**config.mk**
```make
export PLATFORM = asap7
export DESIGN_NAME = ads1672_sample_averager
export DESIGN_NICKNAME = d
export VERILOG_FILES = /design/src/rtl/ads1672_sample_averager.sv
export SDC_FILE = /design/constraint.sdc
export NUM_CORES = 1
export LEC_CHECK = 0
export BUFFER_PORTS_ARGS = -buffer_cell BUFx4_ASAP7_75t_R
export CORE_MARGIN = 2.5
export CORE_UTILIZATION = 42
export CORNER = BC
export DETAILED_ROUTE_END_ITERATION = 12
export PLACE_DENSITY = 0.61
export SETUP_SLACK_MARGIN = 50.0
export SLEW_MARGIN = 30
export SYNTH_ARGS = -nofsm -noshare
export SYNTH_HDL_FRONTEND = slang
export SYNTH_SLANG_ARGS = --single-unit
```
**constraint.sdc**
```tcl
# times in ps, capacitances in fF
create_clock -name clk -period 280 [get_ports clk]
set_input_delay 14 -clock clk [delete_from_list [all_inputs] [get_ports clk]]
set_output_delay 14 -clock clk [all_outputs]
set_load 5 [all_outputs]
```
**src/rtl/ads1672_sample_averager.sv**
```systemverilog
// Paces ADS1672 acquisitions and block-averages 2^LOG2_AVG samples into one
// result carrying the block min/max, presented on a valid/ready interface.
module ads1672_sample_averager #(
  parameter int unsigned DATA_WIDTH     = 24,
  parameter int unsigned LOG2_AVG       = 4,
  parameter int unsigned PERIOD_WIDTH   = 16,
  parameter int unsigned TIMEOUT_CYCLES = 65535
) (
  input  logic                    clk,
  input  logic                    rst,
  input  logic                    enable,
  input  logic [PERIOD_WIDTH-1:0] period,
  output logic                    measure,
  input  logic [DATA_WIDTH-1:0]   sample_in,
  input  logic                    sample_valid,
  output logic [DATA_WIDTH-1:0]   avg_data,
  output logic [DATA_WIDTH-1:0]   avg_min,
  output logic [DATA_WIDTH-1:0]   avg_max,
  output logic                    avg_valid,
  input  logic                    avg_ready,
  output logic                    overrun,
  output logic                    timeout,
  input  logic                    clear_flags,
  output logic                    busy
);

  localparam int unsigned ACC_W  = DATA_WIDTH + LOG2_AVG;
  localparam int unsigned CNT_W  = LOG2_AVG + 1;
  localparam int unsigned WAIT_W = (TIMEOUT_CYCLES > 2) ? $clog2(TIMEOUT_CYCLES) : 1;
  localparam logic [CNT_W-1:0]  BLOCK_N   = CNT_W'(1 << LOG2_AVG);
  localparam logic [WAIT_W-1:0] WAIT_LAST = WAIT_W'(TIMEOUT_CYCLES - 1);

  typedef enum logic [2:0] {
    IDLE,
    TIMER,
    REQ,
    WAIT_SAMPLE,
    EMIT
  } state_t;

  state_t                   state, state_next;
  logic [PERIOD_WIDTH-1:0]  timer;
  logic [WAIT_W-1:0]        wait_cnt;
  logic signed [ACC_W-1:0]  acc;
  logic [CNT_W-1:0]         count;
  logic [CNT_W-1:0]         count_inc;
  logic [DATA_WIDTH-1:0]    blk_min, blk_max;
  logic [PERIOD_WIDTH-1:0]  timer_load;
  logic [ACC_W-1:0]         sample_ext;

  logic load_timer, accept, clr_block, set_timeout, emit, take;

  assign count_inc  = count + CNT_W'(1);
  assign timer_load = (period == '0) ? '0 : period - PERIOD_WIDTH'(1);
  assign sample_ext = {{LOG2_AVG{sample_in[DATA_WIDTH-1]}}, sample_in};
  // A new result may overwrite the held one only if it is empty or leaving now.
  assign take       = !avg_valid || avg_ready;

  always_ff @(posedge clk) begin
    if (rst) state <= IDLE;
    else     state <= state_next;
  end

  always_comb begin
    state_next  = state;
    load_timer  = 1'b0;
    accept      = 1'b0;
    clr_block   = 1'b0;
    set_timeout = 1'b0;
    emit        = 1'b0;
    case (state)
      IDLE: begin
        clr_block = 1'b1;
        if (enable) begin
          state_next = TIMER;
          load_timer = 1'b1;
        end
      end
      TIMER: begin
        if (!enable) begin
          state_next = IDLE;
          clr_block  = 1'b1;
        end else if (timer == '0) begin
          state_next = REQ;
        end
      end
      REQ: state_next = WAIT_SAMPLE;
      WAIT_SAMPLE: begin
        if (sample_valid) begin
          accept = 1'b1;
          if (count_inc == BLOCK_N) begin
            state_next = EMIT;
          end else if (enable) begin
            state_next = TIMER;
            load_timer = 1'b1;
          end else begin
            state_next = IDLE;
            clr_block  = 1'b1;
          end
        end else if (wait_cnt == WAIT_LAST) begin
          set_timeout = 1'b1;
          if (enable) begin
            state_next = TIMER;
            load_timer = 1'b1;
          end else begin
            state_next = IDLE;
            clr_block  = 1'b1;
          end
        end
      end
      EMIT: begin
        emit      = 1'b1;
        clr_block = 1'b1;
        if (enable) begin
          state_next = TIMER;
          load_timer = 1'b1;
        end else begin
          state_next = IDLE;
        end
      end
      default: state_next = IDLE;
    endcase
  end

  // Interval timer and sample-wait counter.
  always_ff @(posedge clk) begin
    if (rst) begin
      timer    <= '0;
      wait_cnt <= '0;
    end else begin
      if (load_timer)
        timer <= timer_load;
      else if (state == TIMER && timer != '0)
        timer <= timer - PERIOD_WIDTH'(1);
      if (state == REQ)
        wait_cnt <= '0;
      else if (state == WAIT_SAMPLE && wait_cnt != WAIT_LAST)
        wait_cnt <= wait_cnt + WAIT_W'(1);
    end
  end

  // Block accumulation with signed min/max tracking; clearing wins over accepting.
  always_ff @(posedge clk) begin
    if (rst || clr_block) begin
      acc     <= '0;
      count   <= '0;
      blk_min <= '0;
      blk_max <= '0;
    end else if (accept) begin
      acc   <= acc + $signed(sample_ext);
      count <= count_inc;
      if (count == '0) begin
        blk_min <= sample_in;
        blk_max <= sample_in;
      end else begin
        if ($signed(sample_in) < $signed(blk_min)) blk_min <= sample_in;
        if ($signed(sample_in) > $signed(blk_max)) blk_max <= sample_in;
      end
    end
  end

  always_ff @(posedge clk) begin
    if (rst) begin
      measure   <= 1'b0;
      busy      <= 1'b0;
      avg_data  <= '0;
      avg_min   <= '0;
      avg_max   <= '0;
      avg_valid <= 1'b0;
      overrun   <= 1'b0;
      timeout   <= 1'b0;
    end else begin
      measure <= (state_next == REQ);
      busy    <= (state_next != IDLE);
      if (emit && take) begin
        avg_data  <= DATA_WIDTH'(acc >>> LOG2_AVG);
        avg_min   <= blk_min;
        avg_max   <= blk_max;
        avg_valid <= 1'b1;
      end else if (avg_valid && avg_ready) begin
        avg_valid <= 1'b0;
      end
      if (emit && !take)    overrun <= 1'b1;
      else if (clear_flags) overrun <= 1'b0;
      if (set_timeout)      timeout <= 1'b1;
      else if (clear_flags) timeout <= 1'b0;
    end
  end

endmodule

```
**asap7_excerpts/config.mk**
```make
# Some lines of asap7/config.mk
# A value set with ?= is a default, which the design's own settings replace.
export DONT_USE_CELLS          = *x1p*_ASAP7* *xp*_ASAP7*
export DONT_USE_CELLS          += SDF* ICG*
export IO_PLACER_H             ?= M4
export IO_PLACER_V             ?= M5
export MIN_ROUTING_LAYER       ?= M2
export MIN_CLK_ROUTING_LAYER   ?= M4
export MAX_ROUTING_LAYER       ?= M7
```
**asap7_excerpts/tech.lef**
```lef
# Some lines of asap7/lef/asap7_tech_1x_201209.lef
LAYER M2
  TYPE ROUTING ;
  DIRECTION HORIZONTAL ;
  WIDTH 0.018 ;
  PITCH 0.045 0.036 ;
END M2
LAYER M3
  TYPE ROUTING ;
  DIRECTION VERTICAL ;
  PITCH 0.036 ;
  WIDTH 0.018 ;
END M3
LAYER M4
  TYPE ROUTING ;
  DIRECTION HORIZONTAL ;
  PITCH 0.048 ;
  WIDTH 0.024 ;
END M4
LAYER M5
  TYPE ROUTING ;
  DIRECTION VERTICAL ;
  PITCH 0.048 ;
  WIDTH 0.024 ;
END M5
LAYER M6
  TYPE ROUTING ;
  DIRECTION HORIZONTAL ;
  PITCH 0.064 ;
  WIDTH 0.032 ;
END M6
LAYER M7
  TYPE ROUTING ;
  DIRECTION VERTICAL ;
  PITCH 0.064 ;
  WIDTH 0.032 ;
  TYPE ROUTING ;
  DIRECTION VERTICAL ;
END M7
# Some lines of asap7/lef/asap7sc7p5t_28_R_1x_220121a.lef
SITE asap7sc7p5t
  CLASS CORE ;
  SIZE 0.054 BY 0.270 ;
END asap7sc7p5t
```
**asap7_excerpts/setRC.tcl**
```tcl
# Some lines of asap7/setRC.tcl
# Resistance in kohm and capacitance in fF, per um of wire. Final timing uses extracted values instead.
set_layer_rc -layer M2 -resistance 4.62311E-02 -capacitance 1.84542E-01
set_layer_rc -layer M3 -resistance 3.63251E-02 -capacitance 1.53955E-01
set_layer_rc -layer M4 -resistance 2.03083E-02 -capacitance 1.89434E-01
set_layer_rc -layer M5 -resistance 1.93005E-02 -capacitance 1.71593E-01
set_layer_rc -layer M6 -resistance 1.18619E-02 -capacitance 1.76146E-01
set_layer_rc -layer M7 -resistance 1.25311E-02 -capacitance 1.47030E-01
set_wire_rc -signal -resistance 3.23151E-02 -capacitance 1.73323E-01
set_wire_rc -clock -resistance 5.13971E-02 -capacitance 1.44549E-01
```
**asap7_excerpts/cells.lib**
```liberty
/* Parts of the Liberty data used for synthesis and timing (excerpt, values as in the source). It
   holds, for a selection of cell families, the type with the most total area after synthesis (run
   1). Some cells of the worst setup path after layout (run 1) are included. Some of that path's
   arcs have their delay table, in full. The other tables are samples, cut to their first index
   points. All files have the units and conditions of the first. Everything else is left out. */
/* asap7/lib/NLDM/asap7sc7p5t_INVBUF_RVT_FF_nldm_220122.lib.gz */
library (asap7sc7p5t_INVBUF_RVT_FF_nldm_211120) {
  delay_model : table_lookup;
  capacitive_load_unit (1,ff);
  leakage_power_unit : "1pW";
  time_unit : "1ps";
  voltage_unit : "1V";
  nom_temperature : 0;
  nom_voltage : 0.77;
  operating_conditions (PVT_0P77V_0C) {
    process : 1;
    temperature : 0;
    voltage : 0.77;
  }
  cell (INVx1_ASAP7_75t_R) {
    area : 0.04374;
    leakage_power () {
      value : 32.6162;
    }
    pin (Y) {
      direction : output;
      function : "!A";
    }
    pin (A) {
      direction : input;
      capacitance : 0.683716;
    }
  }
}
/* asap7/lib/NLDM/asap7sc7p5t_OA_RVT_FF_nldm_211120.lib.gz */
library (asap7sc7p5t_OA_RVT_FF_nldm_211120) {
  power_lut_template (power_template_7x7_x1) {
    variable_1 : input_transition_time;
    variable_2 : total_output_net_capacitance;
  }
  cell (OA211x2_ASAP7_75t_R) {
    area : 0.11664;
    leakage_power () {
      value : 109.87;
    }
    pin (Y) {
      direction : output;
      function : "(A1 * B * C) + (A2 * B * C)";
      internal_power () {
        related_pin : "C";
        when : "(!A1 * A2 * B)";
        rise_power (power_template_7x7_x1) {
          index_1 ("5, 10");
          index_2 ("1.44, 2.88, 5.76");
          values ( \
            "0.241871, 0.248194, 0.257926", \
            "0.239628, 0.245737, 0.255553" \
          );
        }
      }
    }
    pin (A1) {
      direction : input;
      capacitance : 0.541166;
    }
    pin (A2) {
      direction : input;
      capacitance : 0.570419;
    }
    pin (B) {
      direction : input;
      capacitance : 0.437017;
    }
    pin (C) {
      direction : input;
      capacitance : 0.447261;
    }
  }
}
/* asap7/lib/NLDM/asap7sc7p5t_SIMPLE_RVT_FF_nldm_211120.lib.gz */
library (asap7sc7p5t_SIMPLE_RVT_FF_nldm_250407) {
  lu_table_template (delay_template_7x7) {
    variable_1 : input_net_transition;
    variable_2 : total_output_net_capacitance;
  }
  cell (AND2x2_ASAP7_75t_R) {
    area : 0.08748;
    pin (Y) {
      direction : output;
      function : "(A * B)";
      timing () {
        related_pin : "B";
        timing_sense : positive_unate;
        timing_type : combinational;
        cell_rise (delay_template_7x7) {
          index_1 ("5, 10, 20, 40, 80, 160, 320");
          index_2 ("1.44, 2.88, 5.76, 11.52, 23.04, 46.08, 92.16");
          values ( \
            "14.5526, 17.064, 21.3821, 29.3052, 44.6323, 75.0805, 135.871", \
            "16.0074, 18.5079, 22.8394, 30.7643, 46.0984, 76.553, 137.348", \
            "18.674, 21.1732, 25.5252, 33.439, 48.7714, 79.2408, 140.036", \
            "22.2, 24.7497, 29.1523, 37.1895, 52.5519, 83.0027, 143.811", \
            "26.787, 29.3834, 33.8191, 41.8233, 57.2419, 87.7866, 148.593", \
            "32.2677, 35.0826, 39.6322, 47.6557, 62.9111, 93.4601, 154.605", \
            "38.3376, 41.5458, 46.4652, 54.6509, 69.957, 100.328, 161.188" \
          );
        }
      }
    }
    pin (A) {
      direction : input;
      capacitance : 0.565527;
    }
    pin (B) {
      direction : input;
      capacitance : 0.577011;
    }
  }
  cell (NAND2x1_ASAP7_75t_R) {
    area : 0.08748;
    cell_leakage_power : 73.0228;
    leakage_power () {
      value : 73.0228;
    }
    pin (Y) {
      direction : output;
      function : "(!A) + (!B)";
    }
    pin (A) {
      direction : input;
      capacitance : 1.07898;
    }
    pin (B) {
      direction : input;
      capacitance : 1.08055;
    }
  }
  cell (OR4x1_ASAP7_75t_R) {
    area : 0.10206;
    pin (Y) {
      direction : output;
      function : "(A) + (B) + (C) + (D)";
      timing () {
        related_pin : "A";
        timing_sense : positive_unate;
        timing_type : combinational;
        cell_fall (delay_template_7x7) {
          index_1 ("5, 10, 20, 40, 80, 160, 320");
          index_2 ("0.72, 1.44, 2.88, 5.76, 11.52, 23.04, 46.08");
          values ( \
            "21.6998, 24.5747, 29.284, 37.2037, 51.3206, 78.2612, 131.569", \
            "22.7491, 25.6279, 30.3266, 38.2458, 52.3677, 79.3021, 132.608", \
            "25.4538, 28.3186, 33.0125, 40.9382, 55.0602, 81.9959, 135.314", \
            "30.3312, 33.297, 38.0753, 46.0905, 60.2347, 87.1943, 140.498", \
            "37.6556, 40.5978, 45.3613, 53.4889, 67.9403, 95.1434, 148.431", \
            "48.9856, 52.0806, 56.9736, 65.1252, 79.5009, 106.748, 160.398", \
            "67.2928, 70.6477, 75.931, 84.2752, 98.6505, 125.812, 179.486" \
          );
        }
      }
    }
    pin (A) {
      direction : input;
      capacitance : 0.65693;
    }
    pin (B) {
      direction : input;
      capacitance : 0.613645;
    }
    pin (C) {
      direction : input;
      capacitance : 0.612334;
    }
    pin (D) {
      direction : input;
      capacitance : 0.630443;
    }
  }
  cell (XNOR2x2_ASAP7_75t_R) {
    area : 0.16038;
    cell_leakage_power : 154.365;
    leakage_power () {
      value : 154.365;
    }
    pin (Y) {
      direction : output;
      function : "(A * B) + (!A * !B)";
    }
    pin (A) {
      direction : input;
      capacitance : 1.08224;
    }
    pin (B) {
      direction : input;
      capacitance : 1.01434;
    }
  }
}
/* asap7/lib/NLDM/asap7sc7p5t_SEQ_RVT_FF_nldm_220123.lib */
library (asap7sc7p5t_SEQ_RVT_FF_nldm_220123) {
  power_lut_template (passive_power_template_7x1) {
    variable_1 : input_transition_time;
  }
  cell (DFFHQNx1_ASAP7_75t_R) {
    area : 0.2916;
    leakage_power () {
      value : 150.698;
    }
    pin (QN) {
      direction : output;
      function : "IQN";
    }
    pin (CLK) {
      direction : input;
      capacitance : 0.52201;
      internal_power () {
        when : "(!D * !QN)";
        fall_power (passive_power_template_7x1) {
          index_1 ("5, 10, 20");
          values ( \
            "0.729938, 0.724046, 0.718802" \
          );
        }
      }
    }
    pin (D) {
      direction : input;
      capacitance : 0.62135;
    }
    ff (IQN,IQNN) {
      clocked_on : "CLK";
      next_state : "!D";
    }
  }
}
```
; ---- The excerpt's cells in the synthesized netlist (run 1)
[synth_cells_by_type]
columns = lib_cell, count, area_um2
row1 = DFFHQNx1, 193, 56.279
row2 = OA211x2, 162, 18.896
row3 = NAND2x1, 163, 14.259
row4 = XNOR2x2, 56, 8.981
row5 = INVx1, 200, 8.748
row6 = AND2x2, 58, 5.074
row7 = OR4x1, 17, 1.735
row8 = types not in the excerpt (29), 500, 52.663
row9 = all cells, 1349, 166.635

; ---- Cell delays on the worst setup path of the routed design (run 1)
; Loads are pin plus wire capacitance. Wire resistance can move a delay away from a plain table lookup.
[layout_path_start]
kind = register to register
launch_clk_at_ps = 65.8
[layout_arcs]
columns = lib_cell, arc, edges, wire_delay_in_ps, input_transition_ps, fanout, load_fF, arc_delay_ps, out_arrival_ps
row1 = DFFHQNx1, CLK->QN, rise->rise, 0.0, 15.5, 2, 1.44, 40.0, 105.8
row2 = INVx1, A->Y, rise->fall, 0.0, 17.2, 2, 1.36, 9.2, 115.0
row3 = AND2x2, B->Y, fall->fall, 0.1, 11.1, 1, 2.00, 16.7, 131.8
row4 = FAx1, CI->CON, fall->rise, 0.3, 8.9, 3, 3.08, 27.1, 159.2
row5 = NOR2x1, B->Y, rise->fall, 0.2, 49.7, 1, 1.18, 14.2, 173.5
row6 = MAJx2, C->Y, fall->fall, 0.1, 16.5, 3, 2.65, 24.4, 198.0
row7 = OA21x2, A2->Y, fall->fall, 0.3, 12.2, 2, 1.58, 19.1, 217.4
row8 = OA21x2, A1->Y, fall->fall, 0.2, 8.6, 2, 1.51, 17.8, 235.5
row9 = OA21x2, A2->Y, fall->fall, 0.1, 8.3, 3, 2.93, 20.2, 255.9
row10 = OR4x1, A->Y, fall->fall, 0.3, 12.1, 2, 2.09, 28.3, 284.4
row11 = NAND3x1, B->Y, fall->rise, 0.1, 17.4, 1, 0.75, 13.2, 297.8
row12 = AND3x1, C->Y, rise->rise, 0.1, 14.6, 1, 1.10, 19.7, 317.5
row13 = XNOR2x2, B->Y, rise->rise, 0.1, 11.8, 1, 0.65, 21.0, 338.6
row14 = AND2x2, B->Y, rise->rise, 0.0, 6.8, 1, 0.69, 13.8, 352.4
[layout_capture]
arrival_time_ps = 352.4
required_time_ps = 336.4
slack_ps = -16.0

==> results of run 1 <==
## per-layer routing
layer  wire length (um)  share of wire [%]  vias to the layer above  global-route usage [%]
M1                    -                  -                     5108                       -
M2                 1612                 40                     7021                   17.43
M4                  371                9.2                       93                   2.639
M5                   98                2.4                        0                   1.683
M6                    0                  0                        0                       0
M7                    0                  0                        -                       0
M3                 1941                 48                      626                   15.39
## worst reg2reg max path, delay by kind of cell (launching register included)
family                     cells  stage delay (ps)
AOI/OAI and AO/OA              3               58
xor gates and xnor gates       1               21
adders and majority gates      2               52
buffers and inverters          1                9
DFF                            1               40
and+or+nand+nor                6              107
## stage by stage
stage                     utilization [%]  power [mW]
final                               52.91       2.377
after global routing                52.91       2.432
after CTS                           52.35       2.388
after detailed placement            47.53       1.403
after global placement              47.53       1.402
after floorplan                         -       1.347
## power by group
| group | internal, mW | switching (mW) |
|---|---|---|
| sequential | 1.06 | 0.0143 |
| combinational | 0.192 | 0.143 |
| clock | 0.538 | 0.433 |
## cell families after synthesis
group                      count (synthesis)  synth area share [%]
AOI/OAI and AO/OA                        342                 23.96
DFF                                      193                 33.77
adders and majority gates                 24                 1.934
xor gates and xnor gates                  98                 9.432
buffers and inverters                    288                 9.108
and+or+nand+nor                          404                 21.80
## flip-flops by register name, summed over array words and instances, names as in the netlist, 3 cells and up
signal and flops:
acc 28, avg_data 24, avg_max 24, avg_min 24, blk_max 24, blk_min 24, count 5, state 3
timer 16, wait_cnt 16
## synthesized netlist by cell type
cell        n  share of area (%)
INVx1     200                5.2
DFFHQNx1  193                 34
NAND2x1   163                8.6
OA211x2   162                 11
BUFx2      87                3.8
AND2x2     58                3.0
AND3x1     56                2.9
XNOR2x2    56                5.4
AO21x1     50                2.6
XOR2x2     42                4.0
OR3x1      41                2.2
OA21x2     33                2.0
OR2x2      27                1.4
OAI21x1    26                1.8
MAJx2      23                1.8
AO221x1    20                1.7
AND4x1     19                1.2
OR4x1      17                1.0
AOI21x1    15                1.0
NOR2x1     15               0.79
AO22x1     11               0.87
AOI211x1    7               0.73
AO32x1      5               0.35
NAND3x1     5               0.48
AOI22x1     4               0.35
AND5x1      2               0.14
AO211x2     2               0.28
AO31x2      2               0.28
AOI221x1    1               0.12
BUFx3       1              0.052
FAx1        1               0.12
OA222x2     1               0.10
OA22x2      1              0.087
OA33x2      1              0.087
OAI22x1     1              0.087
OR5x1       1              0.070
## final cells by class
| type | count | area [um^2] |
|---|---|---|
| well taps | 146 | 4.257 |
| clock buffers | 23 | 5.059 |
| clock inverters | 9 | 1.750 |
| inverters | 200 | 8.806 |
| flip-flops and latches | 193 | 56.31 |
| multi-input cells | 870 | 97.99 |
| repair buffers | 337 | 33.07 |
| fillers | 2062 | 184.4 |
## how the worst max path moves through the flow
stage,start,endpoint,slack (ps),cells past startpoint
after floorplan,acc[0],acc[22],-16,13
after global placement,acc[0],acc[22],-18,13
after detailed placement,acc[0],acc[22],-19,13
after CTS,acc[0],acc[22],-17,13
after global routing,acc[0],acc[22],-24,13
final,acc[0],acc[22],-16,13
## timing repair
item,in CTS,in global routing
resized for setup,76,18
pin swaps,43,46
hold buffers,69,2
gates cloned,13,0
endpoints found under the hold margin,64,2
setup endpoints to repair,92,99
setup buffers,25,13
==> PnR_summary.wiki, run 1 <==
{| class="wikitable"
! Metric !! Value
|-
| Number of placed instances with taps included || 1624
|-
| Register bit total from synthesis || 193
|-
| Via count of the first global-routing pass || 11667
|-
| Power per Cell Area || 11470 nW/um^2
|-
| Depth of the CTS H-tree || 4
|-
| Hold Startpoint || sample_in[2]
|-
| FF-to-FF path depth || 13
|-
| Number of iterations in the first detailed-routing pass || 5
|-
| Synth unique cells || 36
|-
| Setup crit end kind || flop
|-
| Final routed DRC violation total || 0
|-
| Delay of the slowest cell on the worst path || 40 ps
|-
| Height of the die || 24.92 um
|-
| DR vias || 12848
|-
| Period utilization || 105.7%
|-
| Half-perimeter wire length of the detailed placement result || 2821 um
|-
| Total global routing overflow || 0
|-
| Cell Area, Synth || 166.6 um^2
|-
| Standard cell with the maximum stage delay on the critical path || DFFHQNx1
|-
| Synthesis warning total || 1
|-
| Root buf cell || BUFx4
|-
| Wire length per cell || 2.263 um
|-
| Aggregate global-route resource usage || 7.656%
|-
| Transition at the pin with the smallest max-transition slack || 73.73 ps
|-
| Die ar. || 620.9 um^2
|-
| Portion of the post-synthesis area used by sequential elements || 33.77%
|-
| Avg Synthesized Cell Area || 0.1235 um^2
|-
| CP arrival || 352 ps
|-
| Setup TNS || -84.66 ps
|-
| Top Ports || 123
|-
| Violated checks || negative setup slack
|-
| Category of the critical setup timing path || flop to flop
|-
| WHS Endpoint || blk_max[2]
|-
| Skew-Pair Late Insertion Delay || 67 ps
|-
| Maxcap violations || 0
|-
| Leak || 159.1 nW
|-
| Highest fanout seen on the critical path || 3
|-
| Final instance area || 207.2 um^2
|-
| Number of antenna cells inserted || 0
|-
| Row cnt || 73
|-
| Final non-filler cell total || 1778
|-
| Type of element launching the critical path || flop
|-
| CP bufs+invs || 1
|-
| Unrepaired setup endpoints after global routing || yes
|-
| Vias/cell || 7.226
|-
| Clock tree from TritonCTS || done
|-
| Placeable core region || 391.7 um^2
|-
| Min-Delay Path Depth || 4
|-
| Number of hold violations in the final report || 0
|-
| Cell repeated most along the worst path || OA21x2
|-
| Run status || finished, violations left
|-
| Top library cells by usage in the layout, fill and taps aside || INVx1, DFFHQNx1, OA211x2
|-
| Last weighted congestion value of the routability-driven placer || 0.5670
|-
| Post-route setup slack || -16.01 ps
|-
| Max VDD drop || 4.449 mV
|-
| Slack of the worst reg-to-reg path || -16 ps
|-
| Max Buffers Root-to-Sink || 2
|-
| Post-synthesis to final-layout area growth || 24.37%
|-
| R2R Path End || acc[22]
|-
| Initial cell density of the core || 42.54%
|-
| Synthesized netlist net count || 1396
|-
| Wire length of the first global-routing pass || 6126 um
|-
| Setup violation total in the final timing report || 20
|-
| Num Clock Sinks || 193
|-
| Top delay family on crit path || simple AND/OR/NAND/NOR gates
|-
| Maximum achievable frequency || 3378 MHz
|-
| Minimum clock period || 296.0 ps
|-
| Nets || 1666
|-
| Slew Limit Headroom || 76.96%
|-
| Count of buffers inserted at the top-level ports || 122
|-
| Total routed wirelength || 4024 um
|-
| Number of instances in the synthesized netlist || 1349
|-
| Share of final-layout standard cells stronger than drive strength 1 || 50.67%
|-
| Worst clock skew on the final layout || 5.423 ps
|-
| Post-route ant nets || 0
|-
| Ordered list of cells on the worst path || INVx1 > AND2x2 > FAx1 > NOR2x1 > MAJx2 > OA21x2 > OA21x2 > OA21x2 > OR4x1 > NAND3x1 > AND3x1 > XNOR2x2 > AND2x2
|-
| Largest net degree at the start of global routing || 37
|-
| Hold crit path type || input port to flop
|-
| Placed cell areas || 186.2 um^2
|-
| Worst reg2reg startpoint || acc[0]
|-
| Number of max-slew violations in the final report || 0
|-
| Initial detailed-routing violation count || 281
|-
| Clock transition at path regs || 16 ps
|-
| Clock buffers created by TritonCTS || 17
|-
| Leading cell type in the layout, fill and taps excluded || INVx1
|-
| Die Width || 24.92 um
|-
| Pre-CTS WS || -19.05 ps
|-
| Critical path data required time || 336 ps
|-
| Tightest hold margin || 4.932 ps
|}
No activity file was read; power rests on OpenSTA's default activity.
==> run 2, diff against run 1 <==
Settings changed: PLACE_DENSITY 0.61 to 0.59, SETUP_SLACK_MARGIN 50.0 to 5.0.
Clock period 280 ps to 326 ps, I/O delays scaled along.
==> run 2 against run 1 <==
Global-route usage down 0.29 points. Largest power group unchanged. Combinational power down 22%. Worst setup slack better by 39 ps. Critical path depth unchanged. Routed wire length down 5.8%. Clock skew up 1.1 ps. First-iteration DRC count up 11%. Via count down 5.4%. Power down 14%. The run now ends clean.
==> PnR_summary.wiki, run 2 (synthesis gave the netlist of run 1 again) <==
{| class="wikitable"
! Metric !! Value
|-
| Run status || finished, final reports clean (was finished, violations left)
|-
| Final non-filler cell total || 1651 (was 1778)
|-
| Number of max-slew violations in the final report || 0 (unchanged)
|-
| Vias/cell || 7.358 (was 7.226)
|-
| Number of hold violations in the final report || 0 (unchanged)
|-
| FF-to-FF path depth || 13 (unchanged)
|-
| Row cnt || 73 (unchanged)
|-
| Num Clock Sinks || 193 (unchanged)
|-
| Die Width || 24.92 um (unchanged)
|-
| Hold crit path type || input port to flop (unchanged)
|-
| Initial detailed-routing violation count || 313 (was 281)
|-
| Post-route setup slack || 23.47 ps (was -16.01 ps)
|-
| Critical path data required time || 391 ps (was 336 ps)
|-
| Power per Cell Area || 10620 nW/um^2 (was 11470 nW/um^2)
|-
| Transition at the pin with the smallest max-transition slack || 134.5 ps (was 73.73 ps)
|-
| Register with the most flip-flops || acc (unchanged)
|-
| Count of buffers inserted at the top-level ports || 122 (unchanged)
|-
| Height of the die || 24.92 um (unchanged)
|-
| Core Util, Final || 48.89% (was 52.91%)
|-
| Pre-CTS WS || 20.50 ps (was -19.05 ps)
|-
| Top library cells by usage in the layout, fill and taps aside || INVx1, DFFHQNx1, NAND2x1 (was INVx1, DFFHQNx1, OA211x2)
|-
| Combinational fraction of design power || 12.8% (was 14.1%)
|-
| Final instance area || 191.5 um^2 (was 207.2 um^2)
|-
| Wire length of the first global-routing pass || 5841 um (was 6126 um)
|-
| Total routed wirelength || 3791 um (was 4024 um)
|-
| Final routed DRC violation total || 0 (unchanged)
|-
| Aggregate global-route resource usage || 7.366% (was 7.656%)
|-
| Wire length per cell || 2.296 um (was 2.263 um)
|-
| Highest fanout seen on the critical path || 3 (unchanged)
|-
| Largest net degree at the start of global routing || 56 (was 37)
|-
| Share of final-layout standard cells stronger than drive strength 1 || 43.46% (was 50.67%)
|-
| Tightest hold margin || 4.763 ps (was 4.932 ps)
|-
| Leak || 133.4 nW (was 159.1 nW)
|-
| Worst clock skew on the final layout || 6.494 ps (was 5.423 ps)
|-
| PostCTS Resize Cnt || 0 (was 76)
|-
| Type of element launching the critical path || flop (unchanged)
|-
| Half-perimeter wire length of the detailed placement result || 2687 um (was 2821 um)
|-
| Start point of the critical path || acc[0] (unchanged)
|-
| Minimum clock period || 302.5 ps (was 296.0 ps)
|-
| Top Ports || 123 (unchanged)
|-
| Unrepaired setup endpoints after global routing || no (was yes)
|-
| Setup crit end kind || flop (unchanged)
|-
| Fraction of power spent switching nets || 26.12% (was 24.82%)
|-
| Slew Limit Headroom || 57.95% (was 76.96%)
|-
| Setup violation total in the final timing report || 0 (was 20)
|-
| Max VDD drop || 6.004 mV (was 4.449 mV)
|-
| DR vias || 12148 (was 12848)
|-
| Min-Delay Path Depth || 7 (was 4)
|-
| Maxcap violations || 0 (unchanged)
|-
| Sequential cell area in the final layout || 56.28 um^2 (was 56.31 um^2)
|-
| Number of iterations in the first detailed-routing pass || 4 (was 5)
|-
| Via count of the first global-routing pass || 11001 (was 11667)
|-
| Leading cell type in the layout, fill and taps excluded || INVx1 (unchanged)
|-
| Placeable core region || 391.7 um^2 (unchanged)
|-
| Total global routing overflow || 0 (unchanged)
|-
| Number of placed instances with taps included || 1546 (was 1624)
|-
| Nets || 1539 (was 1666)
|-
| Period utilization || 92.80% (was 105.7%)
|-
| Category of the critical setup timing path || flop to flop (unchanged)
|-
| Depth of the CTS H-tree || 4 (unchanged)
|-
| Reported net switching power || 0.5309 mW (was 0.5901 mW)
|-
| Area of the multi-input gates || 95.22 um^2 (was 97.99 um^2)
|-
| Clock buffers created by TritonCTS || 17 (unchanged)
|-
| Setup TNS || 0 ps (was -84.66 ps)
|-
| Die ar. || 620.9 um^2 (unchanged)
|-
| Setup Fix Bufs, Post-CTS || 0 (was 25)
|-
| Number of antenna cells inserted || 0 (unchanged)
|-
| Maximum achievable frequency || 3305 MHz (was 3378 MHz)
|-
| Post-route ant nets || 0 (unchanged)
|-
| M4 WL || 315 um (was 371 um)
|-
| Max Buffers Root-to-Sink || 2 (unchanged)
|-
| Initial cell density of the core || 42.54% (unchanged)
|-
| Internal power || 1.502 mW (was 1.787 mW)
|-
| Filler Cells Inserted || 2105 (was 2062)
|-
| CP arrival || 368 ps (was 352 ps)
|-
| Placed cell areas || 178.9 um^2 (was 186.2 um^2)
|-
| M3 layer wire length in the routed design || 1726 um (was 1941 um)
|-
| Power, Total || 2.033 mW (was 2.377 mW)
|-
| Routed M2 length || 1609 um (was 1612 um)
|-
| Number of flip-flops under the largest register name || 28 (unchanged)
|-
| Hold Startpoint || clear_flags (was sample_in[2])
|-
| Last weighted congestion value of the routability-driven placer || 0.5653 (was 0.5670)
|-
| Post-synthesis to final-layout area growth || 14.91% (was 24.37%)
|-
| Root buf cell || BUFx4 (unchanged)
|-
| Worst reg2reg startpoint || acc[0] (unchanged)
|-
| Clock network fraction of design power || 41.9% (was 40.8%)
|-
| Clock tree from TritonCTS || done (unchanged)
|-
| Share of power burned in registers || 45.3% (was 45.1%)
|-
| Clock transition at path regs || 16 ps (about the same)
|-
| Skew-Pair Late Insertion Delay || 71 ps (was 67 ps)
|}
## run 2: power by group through the flow
| stage | Sequential, mW | Combinational (mW) | Clock, mW |
|---|---|---|---|
| 2_1_floorplan | 0.951 | 0.203 | 0 |
| 3_3_place_gp | 0.953 | 0.238 | 0 |
| 3_5_place_dp | 0.952 | 0.239 | 0 |
| 4_1_cts | 0.922 | 0.260 | 0.864 |
| 5_1_grt | 0.922 | 0.271 | 0.890 |
| 6_report | 0.922 | 0.260 | 0.851 |
## run 2: final timing paths
| path | end | slack [ps] |
|---|---|---|
| setup / recovery | acc[22] | 23 |
| hold / removal | overrun | 5 |
| setup reg to reg | acc[22] | 23 |
| hold reg to reg | wait_cnt[14] | 45 |
## run 2: area by class of cell
cell class	instances	area share (%)
Multi-Input combinational cell	868	49.73
Sequential cell	193	29.39
Timing Repair Buffer	212	10.30
Inverter	200	4.576
Clock buffer	20	2.444
Tap cell	146	2.223
Clock inverter	12	1.333
## run 2: worst max-delay path, stage by stage (launching register included)
cell and delay [ps]:
DFFHQNx1 43, INVx1 10, AND2x2 17, FAx1 29, NOR2x1 14, MAJx2 25, OA21x2 19, OA21x2 19
OA21x2 21, OR4x1 31, NAND3x1 13, AND3x1 20, XNOR2x2 21, AND2x2 14
## run 2: metal layers
| metal | up-vias | GRT usage (%) | part of all wire (%) |
|---|---|---|---|
| M7 | - | 0 | 0 |
| M6 | 0 | 0 | 0 |
| M5 | 0 | 2.285 | 3.7 |
| M4 | 95 | 2.545 | 8.3 |
| M3 | 536 | 13.74 | 46 |
| M2 | 6667 | 17.44 | 42 |
| M1 | 4850 | - | - |
## run 2: repair_timing
item                                   CTS  global route
endpoints found under the hold margin   74             3
setup endpoints to repair                0             0
hold buffers                            70             3
==> run 3, diff against run 2 <==
==> constraint.sdc (replaced) <==
# times in ps, capacitances in fF
create_clock -name clk -period 326 [get_ports clk]
set_input_delay 65.2 -clock clk [delete_from_list [all_inputs] [get_ports clk]]
set_output_delay 65.2 -clock clk [all_outputs]
set_load 5 [all_outputs]
==> run 3 against run 2 <==
Routed wire length down 0.45%. Non-clock buffer count down 24. Clock power down 8.6%. Worst setup slack worse by 7.6 ps. Sequential share of layout area up 0.40 points. Critical path depth unchanged. Utilization down 0.66 points. Global-route usage down 0.056 points. Clock skew down 2.3 ps. Combinational power down 3%.
==> PnR_summary.wiki, run 3 (synthesis gave the netlist of run 1 again) <==
{| class="wikitable"
! Metric !! Value
|-
| Initial cell density of the core || 42.54% (unchanged)
|-
| Row cnt || 73 (unchanged)
|-
| Nets || 1515 (was 1539)
|-
| Die ar. || 620.9 um^2 (unchanged)
|-
| Wire length of the first global-routing pass || 5742 um (was 5841 um)
|-
| Height of the die || 24.92 um (unchanged)
|-
| Clock transition at path regs || 14 ps (was 16 ps)
|-
| PostCTS Resize Cnt || 0 (unchanged)
|-
| Via count of the first global-routing pass || 10751 (was 11001)
|-
| M3 layer wire length in the routed design || 1657 um (was 1726 um)
|-
| Number of flip-flops under the largest register name || 28 (unchanged)
|-
| Unrepaired setup endpoints after global routing || no (unchanged)
|-
| DR vias || 11974 (was 12148)
|-
| Leading cell type in the layout, fill and taps excluded || INVx1 (unchanged)
|-
| Setup violation total in the final timing report || 0 (unchanged)
|-
| Max Buffers Root-to-Sink || 2 (unchanged)
|-
| Combinational fraction of design power || 12.9% (was 12.8%)
|-
| Maximum achievable frequency || 3224 MHz (was 3305 MHz)
|-
| Internal power || 1.468 mW (was 1.502 mW)
|-
| Reported net switching power || 0.4836 mW (was 0.5309 mW)
|-
| Number of max-slew violations in the final report || 0 (unchanged)
|-
| Number of iterations in the first detailed-routing pass || 5 (was 4)
|-
| Register with the most flip-flops || acc (unchanged)
|-
| Clock network fraction of design power || 39.9% (was 41.9%)
|-
| Count of buffers inserted at the top-level ports || 122 (unchanged)
|-
| Die Width || 24.92 um (unchanged)
|-
| Highest signal layer in the routed design || M5 (unchanged)
|-
| Highest fanout seen on the critical path || 3 (unchanged)
|-
| Post-synthesis to final-layout area growth || 13.36% (was 14.91%)
|-
| Top Ports || 123 (unchanged)
|-
| Hold_buf cts || 0 (was 70)
|-
| Total routed wirelength || 3774 um (was 3791 um)
|-
| Core Util, Final || 48.23% (was 48.89%)
|-
| Power per Cell Area || 10330 nW/um^2 (was 10620 nW/um^2)
|-
| Placeable core region || 391.7 um^2 (unchanged)
|-
| Total global routing overflow || 0 (unchanged)
|-
| Setup Fix Bufs, Post-CTS || 0 (unchanged)
|-
| Min-Delay Path Depth || 2 (was 7)
|-
| Half-perimeter wire length of the detailed placement result || 2891 um (was 2687 um)
|-
| Leak || 134.4 nW (was 133.4 nW)
|-
| Hold crit path type || input port to flop (unchanged)
|-
| Fraction of power spent switching nets || 24.78% (was 26.12%)
|-
| Tightest hold margin || 15.00 ps (was 4.763 ps)
|-
| Number of hold violations in the final report || 0 (unchanged)
|-
| Maxcap violations || 0 (unchanged)
|-
| Final routed DRC violation total || 0 (unchanged)
|-
| Minimum clock period || 310.1 ps (was 302.5 ps)
|-
| Skew-Pair Late Insertion Delay || 68 ps (was 71 ps)
|-
| Final non-filler cell total || 1627 (was 1651)
|-
| Setup crit end kind || flop (unchanged)
|-
| Category of the critical setup timing path || flop to flop (unchanged)
|-
| Setup TNS || 0 ps (unchanged)
|-
| Max VDD drop || 4.373 mV (was 6.004 mV)
|-
| Number of antenna cells inserted || 0 (unchanged)
|-
| Initial detailed-routing violation count || 314 (was 313)
|-
| Clock buffers created by TritonCTS || 17 (unchanged)
|-
| Critical path data required time || 385 ps (was 391 ps)
|-
| Post-route ant nets || 0 (unchanged)
|-
| Power, Total || 1.952 mW (was 2.033 mW)
|-
| Top library cells by usage in the layout, fill and taps aside || INVx1, DFFHQNx1, NAND2x1 (unchanged)
|-
| Slew Limit Headroom || 72.56% (was 57.95%)
|-
| Routed M2 length || 1635 um (was 1609 um)
|-
| Period utilization || 95.14% (was 92.80%)
|-
| FF-to-FF path depth || 13 (unchanged)
|-
| Clock tree from TritonCTS || done (unchanged)
|-
| Worst clock skew on the final layout || 4.181 ps (was 6.494 ps)
|-
| Share of final-layout standard cells stronger than drive strength 1 || 42.47% (was 43.46%)
|-
| CP arrival || 369 ps (was 368 ps)
|-
| Number of placed instances with taps included || 1595 (was 1546)
|-
| Transition at the pin with the smallest max-transition slack || 87.82 ps (was 134.5 ps)
|-
| Wire length per cell || 2.320 um (was 2.296 um)
|-
| Depth of the CTS H-tree || 4 (unchanged)
|-
| Vias/cell || 7.360 (was 7.358)
|-
| Num Clock Sinks || 193 (unchanged)
|-
| Largest net degree at the start of global routing || 68 (was 56)
|-
| Type of element launching the critical path || flop (unchanged)
|-
| Run status || finished, final reports clean (unchanged)
|-
| Aggregate global-route resource usage || 7.310% (was 7.366%)
|-
| Root buf cell || BUFx4 (unchanged)
|-
| M4 WL || 323 um (was 315 um)
|-
| Share of power burned in registers || 47.3% (was 45.3%)
|-
| Last weighted congestion value of the routability-driven placer || 0.5591 (was 0.5653)
|}
## run 3: worst paths after layout
| kind | startpoint | slack [ps] | to |
|---|---|---|---|
| worst max-delay path | acc[0] | 16 | acc[22] |
| worst max register to register | acc[0] | 16 | acc[22] |
| worst min-delay path | rst | 15 | state[0] |
| worst min register to register | wait_cnt[14] | 45 | wait_cnt[14] |
## run 3: routing by layer
| metal | GRT usage [%] | up-vias |
|---|---|---|
| M7 | 0 | - |
| M6 | 0 | 0 |
| M5 | 2.547 | 0 |
| M4 | 2.726 | 102 |
| M3 | 13.00 | 527 |
| M2 | 17.64 | 6543 |
| M1 | - | 4802 |
## run 3: through the flow
stage	setup WS [ps]	area [um^2]
after floorplan	-1.661	167.0
after global placement	-16.68	183.4
after detailed placement	-16.78	183.4
after CTS	16.05	188.9
after global routing	5.977	188.9
final	15.86	188.9
## run 3: power by group through the flow
| stage | registers, mW | clock network [mW] | logic [mW] |
|---|---|---|---|
| 3_5_place_dp | 0.952 | 0 | 0.252 |
| 3_3_place_gp | 0.952 | 0 | 0.250 |
| 4_1_cts | 0.923 | 0.788 | 0.252 |
| 2_1_floorplan | 0.951 | 0 | 0.204 |
| 6_report | 0.922 | 0.778 | 0.251 |
| 5_1_grt | 0.923 | 0.818 | 0.262 |
## run 3: cell type report
type	count	area (um^2)
fillers	2110	202.8
multi-input cells	868	95.28
flip-flops and latches	193	56.28
repair buffers	188	18.87
inverters	200	8.748
clock buffers	23	4.651
well taps	146	4.257
clock inverters	9	0.8165
## run 3: worst max-delay path: stages (launching register included)
cell	delay [ps]
DFFHQNx1	43
INVx1	12
AND2x4	16
FAx1	28
NOR2x1	18
MAJx2	27
OA21x2	19
OA21x2	18
OA21x2	20
OR4x1	28
NAND3x1	15
AND3x1	20
XNOR2x2	21
AND2x2	14
